==> src/rtl/hazard_controller.sv <==
// Pipeline hazard controller: load-use stalls, branch redirect flushes, operand
// forwarding selects, a RUN/HALTED/STEP debug FSM and saturating perf counters.
module hazard_controller #(
  parameter int ADDR_WIDTH = 5,
  parameter int CNT_WIDTH  = 16
) (
  input  logic                  clk,
  input  logic                  rst,
  input  logic [ADDR_WIDTH-1:0] Rs1_ID,
  input  logic [ADDR_WIDTH-1:0] Rs2_ID,
  input  logic                  uses_rs1_ID,
  input  logic                  uses_rs2_ID,
  input  logic [ADDR_WIDTH-1:0] Rs1_EX,
  input  logic [ADDR_WIDTH-1:0] Rs2_EX,
  input  logic [ADDR_WIDTH-1:0] Rd_EX,
  input  logic [ADDR_WIDTH-1:0] Rd_MEM,
  input  logic [ADDR_WIDTH-1:0] Rd_WB,
  input  logic                  MemRead_EX,
  input  logic                  RegWrite_MEM,
  input  logic                  RegWrite_WB,
  input  logic                  redirect_MEM,
  input  logic                  halt_req,
  input  logic                  step_req,
  input  logic                  resume_req,
  output logic                  pc_en,
  output logic                  if_id_en,
  output logic                  if_id_flush,
  output logic                  id_ex_flush,
  output logic                  ex_mem_flush,
  output logic [1:0]            forward_a,
  output logic [1:0]            forward_b,
  output logic                  halted,
  output logic [CNT_WIDTH-1:0]  stall_count,
  output logic [CNT_WIDTH-1:0]  flush_count
);

  typedef enum logic [1:0] {RUN, HALTED, STEP} state_t;

  state_t               state_q, state_d;
  logic                 halted_q;
  logic [CNT_WIDTH-1:0] stall_q, stall_d, flush_q, flush_d;
  logic                 load_use, stall_applied;

  // MEM wins over WB so the youngest producer's value is used; x0 never forwards.
  function automatic logic [1:0] fwd_sel(input logic [ADDR_WIDTH-1:0] rs,
                                         input logic rw_mem, input logic [ADDR_WIDTH-1:0] rd_mem,
                                         input logic rw_wb,  input logic [ADDR_WIDTH-1:0] rd_wb);
    if (rw_mem && rd_mem != '0 && rd_mem == rs)   return 2'b10;
    else if (rw_wb && rd_wb != '0 && rd_wb == rs) return 2'b01;
    else                                          return 2'b00;
  endfunction

  assign forward_a = fwd_sel(Rs1_EX, RegWrite_MEM, Rd_MEM, RegWrite_WB, Rd_WB);
  assign forward_b = fwd_sel(Rs2_EX, RegWrite_MEM, Rd_MEM, RegWrite_WB, Rd_WB);

  assign load_use = MemRead_EX && (Rd_EX != '0) &&
                    ((uses_rs1_ID && Rd_EX == Rs1_ID) || (uses_rs2_ID && Rd_EX == Rs2_ID));
  assign stall_applied = !redirect_MEM && load_use && (state_q != HALTED);

  always_comb begin
    pc_en        = 1'b1;
    if_id_en     = 1'b1;
    if_id_flush  = 1'b0;
    id_ex_flush  = 1'b0;
    ex_mem_flush = 1'b0;
    if (redirect_MEM) begin
      if_id_flush  = 1'b1;
      id_ex_flush  = 1'b1;
      ex_mem_flush = 1'b1;
    end else if (stall_applied || state_q == HALTED) begin
      // Freeze fetch and inject bubbles so older instructions drain.
      pc_en       = 1'b0;
      if_id_en    = 1'b0;
      id_ex_flush = 1'b1;
    end
  end

  always_comb begin
    state_d = state_q;
    case (state_q)
      RUN:     if (halt_req) state_d = HALTED;
      HALTED:  if (resume_req) state_d = RUN;
               else if (step_req) state_d = STEP;
      STEP:    state_d = resume_req ? RUN : HALTED;
      default: state_d = RUN;
    endcase
  end

  always_comb begin
    stall_d = stall_q;
    flush_d = flush_q;
    if (stall_applied && stall_q != '1) stall_d = stall_q + 1'b1;
    if (redirect_MEM && flush_q != '1)  flush_d = flush_q + 1'b1;
  end

  always_ff @(posedge clk or posedge rst) begin
    if (rst) begin
      state_q  <= RUN;
      halted_q <= 1'b0;
      stall_q  <= '0;
      flush_q  <= '0;
    end else begin
      state_q  <= state_d;
      halted_q <= (state_d == HALTED);
      stall_q  <= stall_d;
      flush_q  <= flush_d;
    end
  end

  assign halted      = halted_q;
  assign stall_count = stall_q;
  assign flush_count = flush_q;

endmodule

==> config.mk <==
export PLATFORM = asap7
export DESIGN_NAME = hazard_controller
export DESIGN_NICKNAME = d
export VERILOG_FILES = /design/src/rtl/hazard_controller.sv
export SDC_FILE = /design/constraint.sdc
export NUM_CORES = 1
export LEC_CHECK = 0
export ABC_AREA = 1
export BUFFER_PORTS_ARGS = -buffer_cell BUFx2_ASAP7_75t_R
export CORE_AREA = 1.2 1.2 9.9 11.8
export CORNER = WC
export DETAILED_ROUTE_END_ITERATION = 12
export DIE_AREA = 0 0 11.1 13
export PLACE_DENSITY = 0.85
export SYNTH_ARGS = -nofsm -noshare
export SYNTH_HDL_FRONTEND = slang
export SYNTH_SLANG_ARGS = --single-unit
==> constraint.sdc <==
# times in ps, capacitances in fF
create_clock -name clk -period 480 [get_ports clk]
set_clock_uncertainty 20 [all_clocks]
set_input_delay 24 -clock clk [delete_from_list [all_inputs] [get_ports clk]]
set_output_delay 24 -clock clk [all_outputs]
set_load 3 [all_outputs]
## Yosys cells after proc, flatten, opt, wreduce, memory -nomap -nowiden

Index checks and enable logic that the tools add are counted.

| storage, ports and cells | value |
|---|---|
| logic and storage cells | 53 |
| bits of input ports | 46 |
| register bits after elaboration | 35 |
| output and inout port bits | 42 |

| cells by class | value |
|---|---|
| muxes and demuxes | 14 |
| reduce and logical (&&, ||, !) cells | 21 |
| $add $sub $neg | 2 |
| eq/ne operators | 12 |

Operator list:

| operator | count |
|---|---|
| $add 16x1->16 const B | 2 |
| $ne 16x16->1 const B | 2 |
| $eq 5x5->1 | 6 |
| $reduce_bool 5->1 | 3 |
| $logic_and 1x1->1 | 14 |
| $mux 2 | 5 |
| $mux 1 | 8 |
| $pmux 2 s3 | 1 |
| $eq 2x1->1 const B | 2 |
| $eq 2x2->1 const B | 1 |
| $logic_not 2->1 | 1 |
| $logic_or 1x1->1 | 2 |
| $ne 2x1->1 const B | 1 |
| $logic_not 1->1 | 1 |

## Longest topological paths before layout

Gate-level depths: netlist of the first run.

| logic depth | value |
|---|---|
| depth after elaboration | 9 |
| mapped depth | 10 |
| depth with buffers taken out | 9 |

## Worst setup path before layout of the first run

OpenSTA, ideal clock, no wires.

| timing | value |
|---|---|
| path kind | register to register |
| from | reg stall_q[0], in the netlist stall_count[0] |
| to | reg stall_q[3], in the netlist stall_count[3] |
| slack | -9.4 ps |
| period minus slack after synthesis | 489.4 ps |
| cell stages (with the launch flop) | 9 |
| data arrival time | 432.9 ps |
| library setup time | 36.5 ps |
| path buffers | 1 |
| cells stage by stage | DFFASRHQNx1 NOR3x2 NAND3x1 NOR3x1 NAND2x1 OAI21x1 BUFx12f NAND2x2 NAND2x1 |

| between the ends | value |
|---|---|
| word-level cells in the longest chain between the ends | 2 |
| elaborated cells on any way between the ends | 3 |

RTL lines:

| element | RTL line | text |
|---|---|---|
| from (decl) | 41 | `logic [CNT_WIDTH-1:0] stall_q, stall_d, flush_q, flush_d;` |
| from (signal assigned) | 105 | `stall_q <= stall_d;` |
| parallel branches: the longest is 2 deep, another holds $add 16x1->16 | - |  |

Several ways; the timed one is not identified.
A chain may end at the register's enable or synchronous reset.

## Worst setup path in the final report of the first run

| timing | value |
|---|---|
| from | reg stall_q[1], in the netlist stall_count[1] |
| to | reg stall_q[0], in the netlist stall_count[0] |

| between the ends | value |
|---|---|
| word-level cells in the longest chain between the ends | 2 |

RTL lines:

| element | RTL line | text |
|---|---|---|
| $ne 16x16->1 | 92 | `if (stall_applied && stall_q != '1) stall_d = stall_q + 1'b1;` |
| $logic_and 1x1->1 | 92 |  |

Every way passes these cells.

==> metrics.md, run 1 <==
| Metric | Value |
|---|---|
| Outcome | `completed` |
| Worst Tran Pin Value | `around 220 ps` |
| Hold Crit Class | `in -> async` |
| Critical path class | `reg -> reg` |
| # diodes | `0` |
| Clock buffer depth | `2` |
| Post-DRT Antenna Nets | `0` |
| CTS buffer count | `5` |
| Crit-path max FO | `8` |
| Row count | `38` |
| Nets | `515` |
| Die width | `about 11 um` |
| P_int | `0.000124 W` |
| Layout area overhead | `29.5%` |
| DR iter-0 viols | `34` |
| # DRC | `0` |
| Post-synthesis sequential area ratio | `30.2%` |
| Clock Latency Late Sink | `between 70 and 80 ps` |
| Number of I/O port buffers | `87` |
| Maximum vdd drop | `1.18 mV` |
| Synth Flop Type | `DFFASRHQNx1` |
| Synth cell types | `30` |
| Crit path required time | `approximately 500 ps` |
| P_sw | `approximately 0.000081 W` |
| Final Hold Fails | `0` |
| Final Max Slew Viols | `0` |
| Max-cap viol count | `0` |
| GP Congestion | `roughly 0.57` |
| CP max stage cell | `DFFASRHQNx1` |
| Total placed cells including tap cells | `roughly 520` |
| Via count | `3111` |
| Critical Path Source Type | `flop` |
| Post-DP HPWL | `711 um` |
| Seq cells post-synth | `34` |
| Post-DR vias/cell | `5.71` |
| Vias in the first global route | `3139` |
| GRT Max-Usage Layer | `M3` |
| Tmin final | `between 400 and 500 ps` |
| Routed len/inst | `between 1.5 and 2 um` |
| Sequential share of power | `34.5%` |
| GRT Total Usage | `under 10%` |
| Largest net degree at the start of global routing | `35` |
| Routing usage on M4 | `about 4.2%` |
| Die height | `13 um` |
| Setup TNS | `0 ps` |
| Power density over cell area | `3720 nW/um^2` |
| First-pass GRT wire length | `between 1000 and 1500 um` |
| Leak | `584 nW` |
| Clk root buf | `BUFx2` |
| Crit-path cells | `NOR3x2 -> NAND3x2 -> NOR3x2 -> NAND2x2 -> OAI21x1 -> BUFx6f -> XOR2x2` |
| Final setup fails | `0` |
| Syn Area/Cell | `~0.13 um^2` |
| CTS clk-pin slew, worst paths | `47 ps` |
| Final wirelength | `around 820 um` |
| M3 usage | `15.2%` |
| WP buf/inv | `1` |
| Slowest stage delay, CP | `111 ps` |
| Syn Inst Count | `317` |
| Arrival time of the worst setup path | `about 500 ps` |
| Initial DRT Pass Iterations | `2` |
| Logic pwr share | `50.2%` |
| Cell Count, Final, Fillers Out | `between 500 and 600` |
| Initial Util | `48.1%` |
| Core Area | `88.6 um^2` |
| Achievable Freq | `2160 MHz` |
| Sink Count | `34` |
| CTS tree | `done` |
| CP delay by family, top | `simple AND/OR/NAND/NOR gates` |
| Post-synth ARST share | `100%` |
| Sw frac | `39.5%` |
| Slew headroom | `31.7%` |
| Power after layout | `0.000205 W` |
| RSZ-0062 raised after global routing | `no` |
| Period Utilization, post-route | `96.6%` |
| Crit path top cell by count | `NOR3x2` |
| Worst setup EP type | `flop` |
| Layout cell share with drive strength beyond 1 | `44.8%` |
| Die Area | `144 um^2` |
| Layout Cell Area excl Fill | `55.2 um^2` |
| H-tree levels | `2` |
| Cell Area, Placed | `53.5 um^2` |
| Synth Cell Area | `42.6 um^2` |
| Yosys Warn Count | `1` |
| Top Ports | `88` |
| M2 Usage GRT | `14.1%` |
| Global route overflow | `0` |
| Clock share of power | `15.3%` |
-- cells in the mapped netlist, types with 2 or more instances --
cell          n  area share [%]
INVx2         3            0.41
AO21x1        2            0.41
BUFx2         9             1.5
NAND3x1      17             6.4
OR2x2         2            0.41
AND2x2        4            0.82
AND4x1        7             1.7
OA21x2        2            0.48
NAND2x1      41             8.4
OAI21x1       9             2.5
INVx1        49             5.0
XNOR2x2      10             3.8
AOI21x1      17             4.6
AND3x1        6             1.2
OR3x1         7             1.4
OR4x1         5             1.2
XOR2x2       38              14
NOR2x1       29             5.9
DFFASRHQNx1  34              30
NOR3x1        6             2.3
NAND2x2      11             3.8
-- sequential cells by signal, summed over array words and instances (netlist names) --
name	flops
flush_count	16
stall_count	16
state_q	2
-- routing by layer --
layer,vias to the layer above,wire [um]
M5,0,27
M1,1247,-
M7,-,0
M4,32,101
M2,1657,287
M3,175,408
M6,0,0
-- power groups by stage --
| stage | logic, W | registers, W | clock network [W] |
|---|---|---|---|
| after floorplan | 0.0000684 | 0.0000753 | 0 |
| after global placement | 0.0000991 | 0.0000725 | 0 |
| after detailed placement | 0.000101 | 0.0000726 | 0 |
| after CTS | 0.000103 | 0.0000711 | 0.0000320 |
| after global routing | 0.000108 | 0.0000718 | 0.0000337 |
| final | 0.000103 | 0.0000709 | 0.0000314 |
-- area by class of cell --
type	instances	area (um^2)
multi-input cells	217	26.6
clock buffers	7	0.510
fillers	458	33.4
tie cells	34	1.49
repair buffers	124	9.14
flip-flops and latches	34	12.9
inverters	53	2.42
well taps	76	2.22
-- placed cells by master, fill, tap and decap left out, types with 6 or more instances in the layout --
cell type and instances:
AND3x1 6, AND4x1 7, AOI21x1 17, BUFx2 128, DFFASRHQNx1 34, INVx1 47
NAND2x1 39, NAND2x2 13, NAND3x1 16, NOR2x1 29, OAI21x1 9, OR3x1 7
TIEHIx1 34, XNOR2x2 10, XOR2x2 38
-- worst min-delay path, cell delays in order --
cell and delay [ps]:
BUFx2 23, BUFx2 28, INVx2 85
-- metrics by stage --
step                utilization (%)  setup WS, ps  hold WS (ps)
global route                   62.3         0.843          1.09
global placement               60.3          31.0          38.1
CTS                            62.1          6.88          2.78
finish                         62.3          16.5          1.63
floorplan                         -         0.903          7.65
detailed placement             60.3          21.6          41.0
-- worst paths after layout --
check                                           startpoint                     endpoint  slack (ps)  depth (start not counted)
worst min register to register  flush_count[9]$_DFFE_PP0P_   flush_count[9]$_DFFE_PP0P_          68                          1
worst min-delay path                                   rst  flush_count[15]$_DFFE_PP0P_           2                          3
worst max register to register  stall_count[1]$_DFFE_PP0P_   stall_count[0]$_DFFE_PP0P_          17                          7
max in group asynchronous                              rst  stall_count[11]$_DFFE_PP0P_         384                          3
worst max-delay path            stall_count[1]$_DFFE_PP0P_   stall_count[0]$_DFFE_PP0P_          17                          7
min in group clk                              redirect_MEM  flush_count[15]$_DFFE_PP0P_           4                          3
-- cell families (layout without fill, tap and decap cells) --
kind of cell    after synthesis  after routing  share of synthesized area, %
flops                        34             34                          30.2
simple gates                137            137                          34.7
buf+inv                      65            184                          8.31
xor+xnor                     48             48                          18.1
compound gates               32             32                          8.62
other cells                   1             34                         0.103
-- timing repair --
action                     in CTS  in global routing
setup buffers                   4                  2
pin swaps                       1                  0
hold buffers                   10                  0
setup endpoints to repair       3                  3
hold endpoints to repair       40                  0
resized for setup               2                  0
(Power assumes the default switching activity.)
==> inputs of run 2 (changes only) <==
--- a/config.mk
+++ b/config.mk
@@ -9,6 +9,7 @@
 export BUFFER_PORTS_ARGS = -buffer_cell BUFx2_ASAP7_75t_R
 export CORE_AREA = 1.2 1.2 9.9 11.8
 export CORNER = WC
+export CTS_BUF_LIST = BUFx8_ASAP7_75t_R BUFx16f_ASAP7_75t_R
 export DETAILED_ROUTE_END_ITERATION = 12
 export DIE_AREA = 0 0 11.1 13
 export PLACE_DENSITY = 0.85
==> metrics.md, run 2 (same netlist as run 1, synthesis figures left out) <==
| Metric | Value |
|---|---|
| Row count | `38 (unchanged)` |
| Clock Latency Late Sink | `67 ps (-10 ps)` |
| Initial Util | `48.1% (unchanged)` |
| Critical Path Source Type | `flop` |
| Leading cell types in the layout, fill and taps excluded | `BUFx2, INVx1, NAND2x1, XOR2x2` |
| Final Max Slew Viols | `0 (unchanged)` |
| Final setup fails | `0 (unchanged)` |
| GRT Total Usage | `7.33% (-0.015 points)` |
| Sink Count | `34 (unchanged)` |
| Core Area | `88.6 um^2 (unchanged)` |
| Power density over cell area | `4030 nW/um^2 (+8.3%)` |
| H-tree levels | `2 (unchanged)` |
| Post-DRT Antenna Nets | `0 (unchanged)` |
| First-pass GRT wire length | `1380 um (-0.22%)` |
| Maximum vdd drop | `1.69 mV (+43%)` |
| # diodes | `0 (unchanged)` |
| CTS buffer count | `5 (unchanged)` |
| Arrival time of the worst setup path | `416 ps (-76 ps)` |
| Post-DR vias/cell | `5.66 (-0.76%)` |
| Cell Count, Final, Fillers Out | `540 (-0.92%)` |
| Setup TNS | `0 ps (unchanged)` |
| RSZ-0062 raised after global routing | `no` |
| Worst setup EP type | `output port` |
| Tmin final | `460 ps (-3.09 ps)` |
| Fillers | `451 (-1.5%)` |
| Worst Setup EP | `id_ex_flush` |
| Via count | `3059 (-1.7%)` |
| Clock buffer depth | `2 (unchanged)` |
| Register Area | `12.9 um^2 (unchanged)` |
| Max Used Layer | `M5` |
| M4 routed WL | `98 um (-3.0%)` |
| Crit path required time | `436 ps (-73 ps)` |
| Initial DRT Pass Iterations | `4 (+2)` |
| M3 WL | `403 um (-1.2%)` |
| Final wirelength | `815 um (-1.1%)` |
| Nets | `510 (-0.97%)` |
| Number of I/O port buffers | `87 (unchanged)` |
| GP Congestion | `0.575 (unchanged)` |
| Area of the multi-input gates | `26.5 um^2 (-0.22%)` |
| Vias in the first global route | `3126 (-0.41%)` |
| Worst R2R Start | `stall_count[1]$_DFFE_PP0P_` |
| Reg2Reg Depth | `7 (unchanged)` |
| Total placed cells including tap cells | `522 (unchanged)` |
| DR iter-0 viols | `49 (+44%)` |
| Leak | `588 nW (+0.73%)` |
| Post-DP HPWL | `711 um (unchanged)` |
| Hold Crit Class | `in -> reg` |
| CTS tree | `done` |
| Critical path class | `reg -> out` |
| Period Utilization, post-route | `95.9% (-0.64 points)` |
| Outcome | `completed` |
| Die width | `11.1 um (unchanged)` |
| Layout area overhead | `29.5% (about the same)` |
| Max-cap viol count | `0 (unchanged)` |
| Routed len/inst | `1.51 um (-0.18%)` |
| Die height | `13 um (unchanged)` |
| Global route overflow | `0 (unchanged)` |
| # DRC | `0 (unchanged)` |
| Largest net degree at the start of global routing | `35 (unchanged)` |
| Die Area | `144 um^2 (unchanged)` |
| Slew headroom | `31.5% (-0.15 points)` |
| WL M2 | `285 um (-0.70%)` |
| Crit path from | `state_q[1]$_DFF_PP0_` |
| Final Hold Fails | `0 (unchanged)` |
| R2R Setup Slk | `22 ps (+6 ps)` |
| Core Util, Final | `62.3% (about the same)` |
| Crit-path max FO | `3 (-5)` |
| Clk root buf | `BUFx8` |
| Top Ports | `88 (unchanged)` |
| Commonest non-fill, non-tap cell in the layout | `BUFx2` |
| Layout cell share with drive strength beyond 1 | `43.5% (-1.2 points)` |
| Achievable Freq | `2170 MHz (+0.67%)` |
| FF-to-FF End | `stall_count[0]$_DFFE_PP0P_` |
| Worst hold slack | `4.00 ps (+2.37 ps)` |
| CTS clk-pin slew, worst paths | `19 ps (-28 ps)` |
| Worst Tran Pin Value | `219 ps (+0.484 ps)` |
## run 2: cell count changes in the layout (fill, tap and decap cells not counted), sizes merged
| cell | delta |
|---|---|
| BUF | -7 |
| INV | +2 |
## run 2: metal layers
layer / vias to the layer above / GRT usage [%]
M6: 0 / 0
M1: 1237 / -
M7: - / 0
M3: 149 / 15.3
M4: 29 / 4.23
M2: 1644 / 13.9
M5: 0 / 2.44
## run 2: worst max-delay path, cell delays in order, from the launching register on
cell and delay (ps):
DFFASRHQNx1 107, NAND2x2 39, AND3x4 44, OAI21x1 17, AOI21x1 28, INVx2 20, NAND2x1 26, OR2x2 35
BUFx2 34
## run 2: how the worst min path moves through the flow
stage             start              endpoint  slack (ps)  cells after the start
2_1_floorplan  step_req  state_q[1]$_DFF_PP0_           8                      1
3_3_place_gp   step_req  state_q[1]$_DFF_PP0_          38                      2
3_5_place_dp   step_req  state_q[1]$_DFF_PP0_          41                      2
4_1_cts        halt_req  state_q[0]$_DFF_PP0_           1                      3
5_1_grt        halt_req  state_q[0]$_DFF_PP0_           2                      3
6_report       halt_req  state_q[0]$_DFF_PP0_           4                      3
## run 2: report_power, final
group          total [W]  switching, W  internal [W]
Combinational   0.000102     0.0000529     0.0000482
Sequential     0.0000715    0.00000802     0.0000634
Clock          0.0000493     0.0000210     0.0000283
Total           0.000223     0.0000820      0.000140
## run 2: what timing repair did
action                     4_1_cts  5_1_grt
setup buffers                    2        1
hold buffers                     8        0
hold endpoints to repair         7        0
gates resized for setup          1        0
gates cloned                     0        0
setup endpoints to repair        3        1
## run 2: cell type report
class	instances	share of cell area, %
Sequential cell	34	23.3
Inverter	53	4.38
Clock buffer	5	1.58
Multi-Input combinational cell	217	48.0
Tap cell	76	4.01
Tie cell	34	2.69
Clock inverter	2	0.158
Timing Repair Buffer	119	15.9
## run 2: metrics by stage
step,setup WS (ps),total power [W],instance area [um^2]
global route,1.34,0.000231,55.2
global placement,31.0,0.000172,53.5
floorplan,0.903,0.000144,44.4
CTS,6.84,0.000224,55.2
finish,19.6,0.000223,55.2
detailed placement,21.6,0.000173,53.5
==> inputs of run 3 (changes only) <==
--- a/config.mk
+++ b/config.mk
@@ -6,12 +6,13 @@
 export NUM_CORES = 1
 export LEC_CHECK = 0
 export ABC_AREA = 1
+export ABC_CLOCK_PERIOD_IN_PS = 480
 export BUFFER_PORTS_ARGS = -buffer_cell BUFx2_ASAP7_75t_R
-export CORE_AREA = 1.2 1.2 9.9 11.8
+export CORE_AREA = 1 1 9.7 11.6
 export CORNER = WC
 export CTS_BUF_LIST = BUFx8_ASAP7_75t_R BUFx16f_ASAP7_75t_R
 export DETAILED_ROUTE_END_ITERATION = 12
-export DIE_AREA = 0 0 11.1 13
+export DIE_AREA = 0 0 10.7 12.6
 export PLACE_DENSITY = 0.85
 export SYNTH_ARGS = -nofsm -noshare
 export SYNTH_HDL_FRONTEND = slang
==> metrics.md, run 3 (same netlist as run 1, synthesis figures left out) <==
| Metric | Value |
|---|---|
| Core Util, Final | `62.6% (+0.25 points)` |
| # diodes | `0 (unchanged)` |
| Routed len/inst | `1.49 um (-0.98%)` |
| Crit path required time | `497 ps (+61 ps)` |
| H-tree levels | `2 (unchanged)` |
| Clock share of power | `23.8% (+1.6 points)` |
| Setup TNS | `0 ps (unchanged)` |
| Commonest non-fill, non-tap cell in the layout | `BUFx2` |
| P_int | `0.000145 W (+3.9%)` |
| Global route overflow | `0 (unchanged)` |
| Power after layout | `0.000228 W (+2.6%)` |
| Violated checks | `negative hold slack` |
| Max-cap viol count | `0 (unchanged)` |
| CTS clk-pin slew, worst paths | `21 ps (+2 ps)` |
| Layout area overhead | `30.0%` |
| Clock Latency Late Sink | `67 ps (about the same)` |
| Worst Tran Pin Value | `222 ps (+2.36 ps)` |
| Critical Path Source Type | `flop` |
| Post-DRT Antenna Nets | `0 (unchanged)` |
| Arrival time of the worst setup path | `472 ps (+55 ps)` |
| R2R Setup Slk | `25 ps (+3 ps)` |
| Hold Crit Class | `in -> async` |
| Leading cell types in the layout, fill and taps excluded | `BUFx2, INVx1, NAND2x1, XOR2x2` |
| P_sw | `0.0000824 W (+0.46%)` |
| Nets | `511 (+0.20%)` |
| # DRC | `0 (unchanged)` |
| Sequential share of power | `31.4% (-0.7 points)` |
| Period Utilization, post-route | `94.8% (-1.1 points)` |
| Leak | `593 nW (+0.90%)` |
| Final Max Slew Viols | `0 (unchanged)` |
| Initial DRT Pass Iterations | `3 (-1)` |
| Outcome | `complete, but fails checks` |
| Row count | `38 (unchanged)` |
| Layout cell share with drive strength beyond 1 | `44.2% (+0.65 points)` |
| Sw frac | `36.1% (-0.78 points)` |
| Via count | `2969 (-2.9%)` |
| Slowest stage delay, CP | `102 ps (-5 ps)` |
| Die height | `12.6 um (-3.1%)` |
| Crit-path cells | `NOR3x2 -> NAND3x2 -> NOR3x2 -> NAND3x1 -> BUFx6f -> NAND3x1 -> NAND2x1` |
| Logic pwr share | `44.9% (-0.8 points)` |
| Post-DR vias/cell | `5.50 (-2.9%)` |
| GP Congestion | `0.564 (-1.8%)` |
| Final wirelength | `807 um (-0.98%)` |
| Power density over cell area | `4120 nW/um^2 (+2.2%)` |
| CTS buffer count | `5 (unchanged)` |
| RSZ-0062 raised after global routing | `no` |
| Cell Area, Placed | `53.4 um^2 (-0.14%)` |
| Post-DP HPWL | `688 um (-3.2%)` |
| Vias in the first global route | `3131 (+0.16%)` |
| First-pass GRT wire length | `1370 um (-1.1%)` |
| Sink Count | `34 (unchanged)` |
| CTS tree | `done` |
| Final setup fails | `0 (unchanged)` |
| Worst setup EP type | `flop` |
| Maximum vdd drop | `1.65 mV (-2.1%)` |
| CP max stage cell | `DFFASRHQNx1` |
| Largest net degree at the start of global routing | `35 (unchanged)` |
| Achievable Freq | `2200 MHz (+1.2%)` |
| Die width | `10.7 um (-3.6%)` |
| Clk root buf | `BUFx8` |
| Critical path class | `reg -> reg` |
| Crit-path max FO | `10 (+7)` |
| Number of I/O port buffers | `87 (unchanged)` |
| Tmin final | `455 ps (-5.34 ps)` |
| Core Area | `88.6 um^2 (unchanged)` |
| Slew headroom | `30.8% (-0.74 points)` |
| GRT Total Usage | `7.75% (+0.42 points)` |
| Initial Util | `48.1% (unchanged)` |
| Final Hold Fails | `25 (+25)` |
| Worst hold slack | `-2.24 ps (-6.23 ps)` |
| Clock buffer depth | `2 (unchanged)` |
| Top Ports | `88 (unchanged)` |
| Layout Cell Area excl Fill | `55.5 um^2 (+0.40%)` |
| Die Area | `135 um^2 (-6.6%)` |
| DR iter-0 viols | `21 (-57%)` |
## run 3: changes by cell type in the layout (fill, tap and decap cells not counted)
cell	previous run	this run
BUFx2	116	117
BUFx8	5	6
INVx1	49	47
NAND2x1	40	39
NAND2x2	12	13
## run 3: cell type report
class | instances | area [um^2]
fill | 459 | 33.2
clock buffer | 6 | 1.05
multi-input combinational | 217 | 26.6
sequential | 34 | 12.9
tap | 76 | 2.22
inverter | 53 | 2.42
timing repair buffer | 120 | 8.85
tie | 34 | 1.49
## run 3: worst paths after layout
kind                                            start                           to  cells past startpoint
min in group clk                             halt_req         state_q[0]$_DFF_PP0_                      3
setup / recovery           stall_count[0]$_DFFE_PP0P_   stall_count[2]$_DFFE_PP0P_                      7
hold reg to reg            flush_count[9]$_DFFE_PP0P_   flush_count[9]$_DFFE_PP0P_                      1
setup reg to reg           stall_count[0]$_DFFE_PP0P_   stall_count[2]$_DFFE_PP0P_                      7
hold / removal                                    rst  flush_count[15]$_DFFE_PP0P_                      2
max in group asynchronous                         rst   stall_count[5]$_DFFE_PP0P_                      2
## run 3: critical path: cells and delay by family (launching register included)
kind / cells / cell delay (ps)
buffers and inverters: 1 / 56
DFF: 1 / 102
and+or+nand+nor: 6 / 243
## run 3: power by group through the flow
stage          Combinational [W]  Clock (W)  Sequential, W
4_1_cts                 0.000102  0.0000549      0.0000716
3_3_place_gp           0.0000992          0      0.0000724
6_report                0.000102  0.0000543      0.0000716
5_1_grt                 0.000108  0.0000568      0.0000723
3_5_place_dp            0.000100          0      0.0000727
2_1_floorplan          0.0000684          0      0.0000753
## run 3: stage by stage
| step | setup WS [ps] | cells | hold slack (ps) |
|---|---|---|---|
| after floorplan | 0.903 | 350 | 7.65 |
| after global placement | 34.9 | 521 | 38.2 |
| after detailed placement | 24.3 | 521 | 40.1 |
| after CTS | 2.08 | 536 | 0.565 |
| after global routing | 7.49 | 540 | 1.65 |
| final | 24.9 | 540 | -2.24 |
## run 3: metal layers
metal,global-route usage [%],part of all wire [%],vias to the layer above,routed length (um)
M5,2.33,2.9,0,23
M4,4.80,14,32,112
M2,14.7,32,1552,258
M1,-,-,1238,-
M7,0,0,-,0
M6,0,0,0,0
M3,16.1,51,147,412
## run 3: what timing repair did
item                                    in CTS  in global routing
setup buffers                                2                  4
hold buffers                                 7                  0
hold endpoints to repair                     4                  0
pin swaps                                    1                  1
gates resized for setup                      1                  1
endpoints found under the setup margin       3                  3
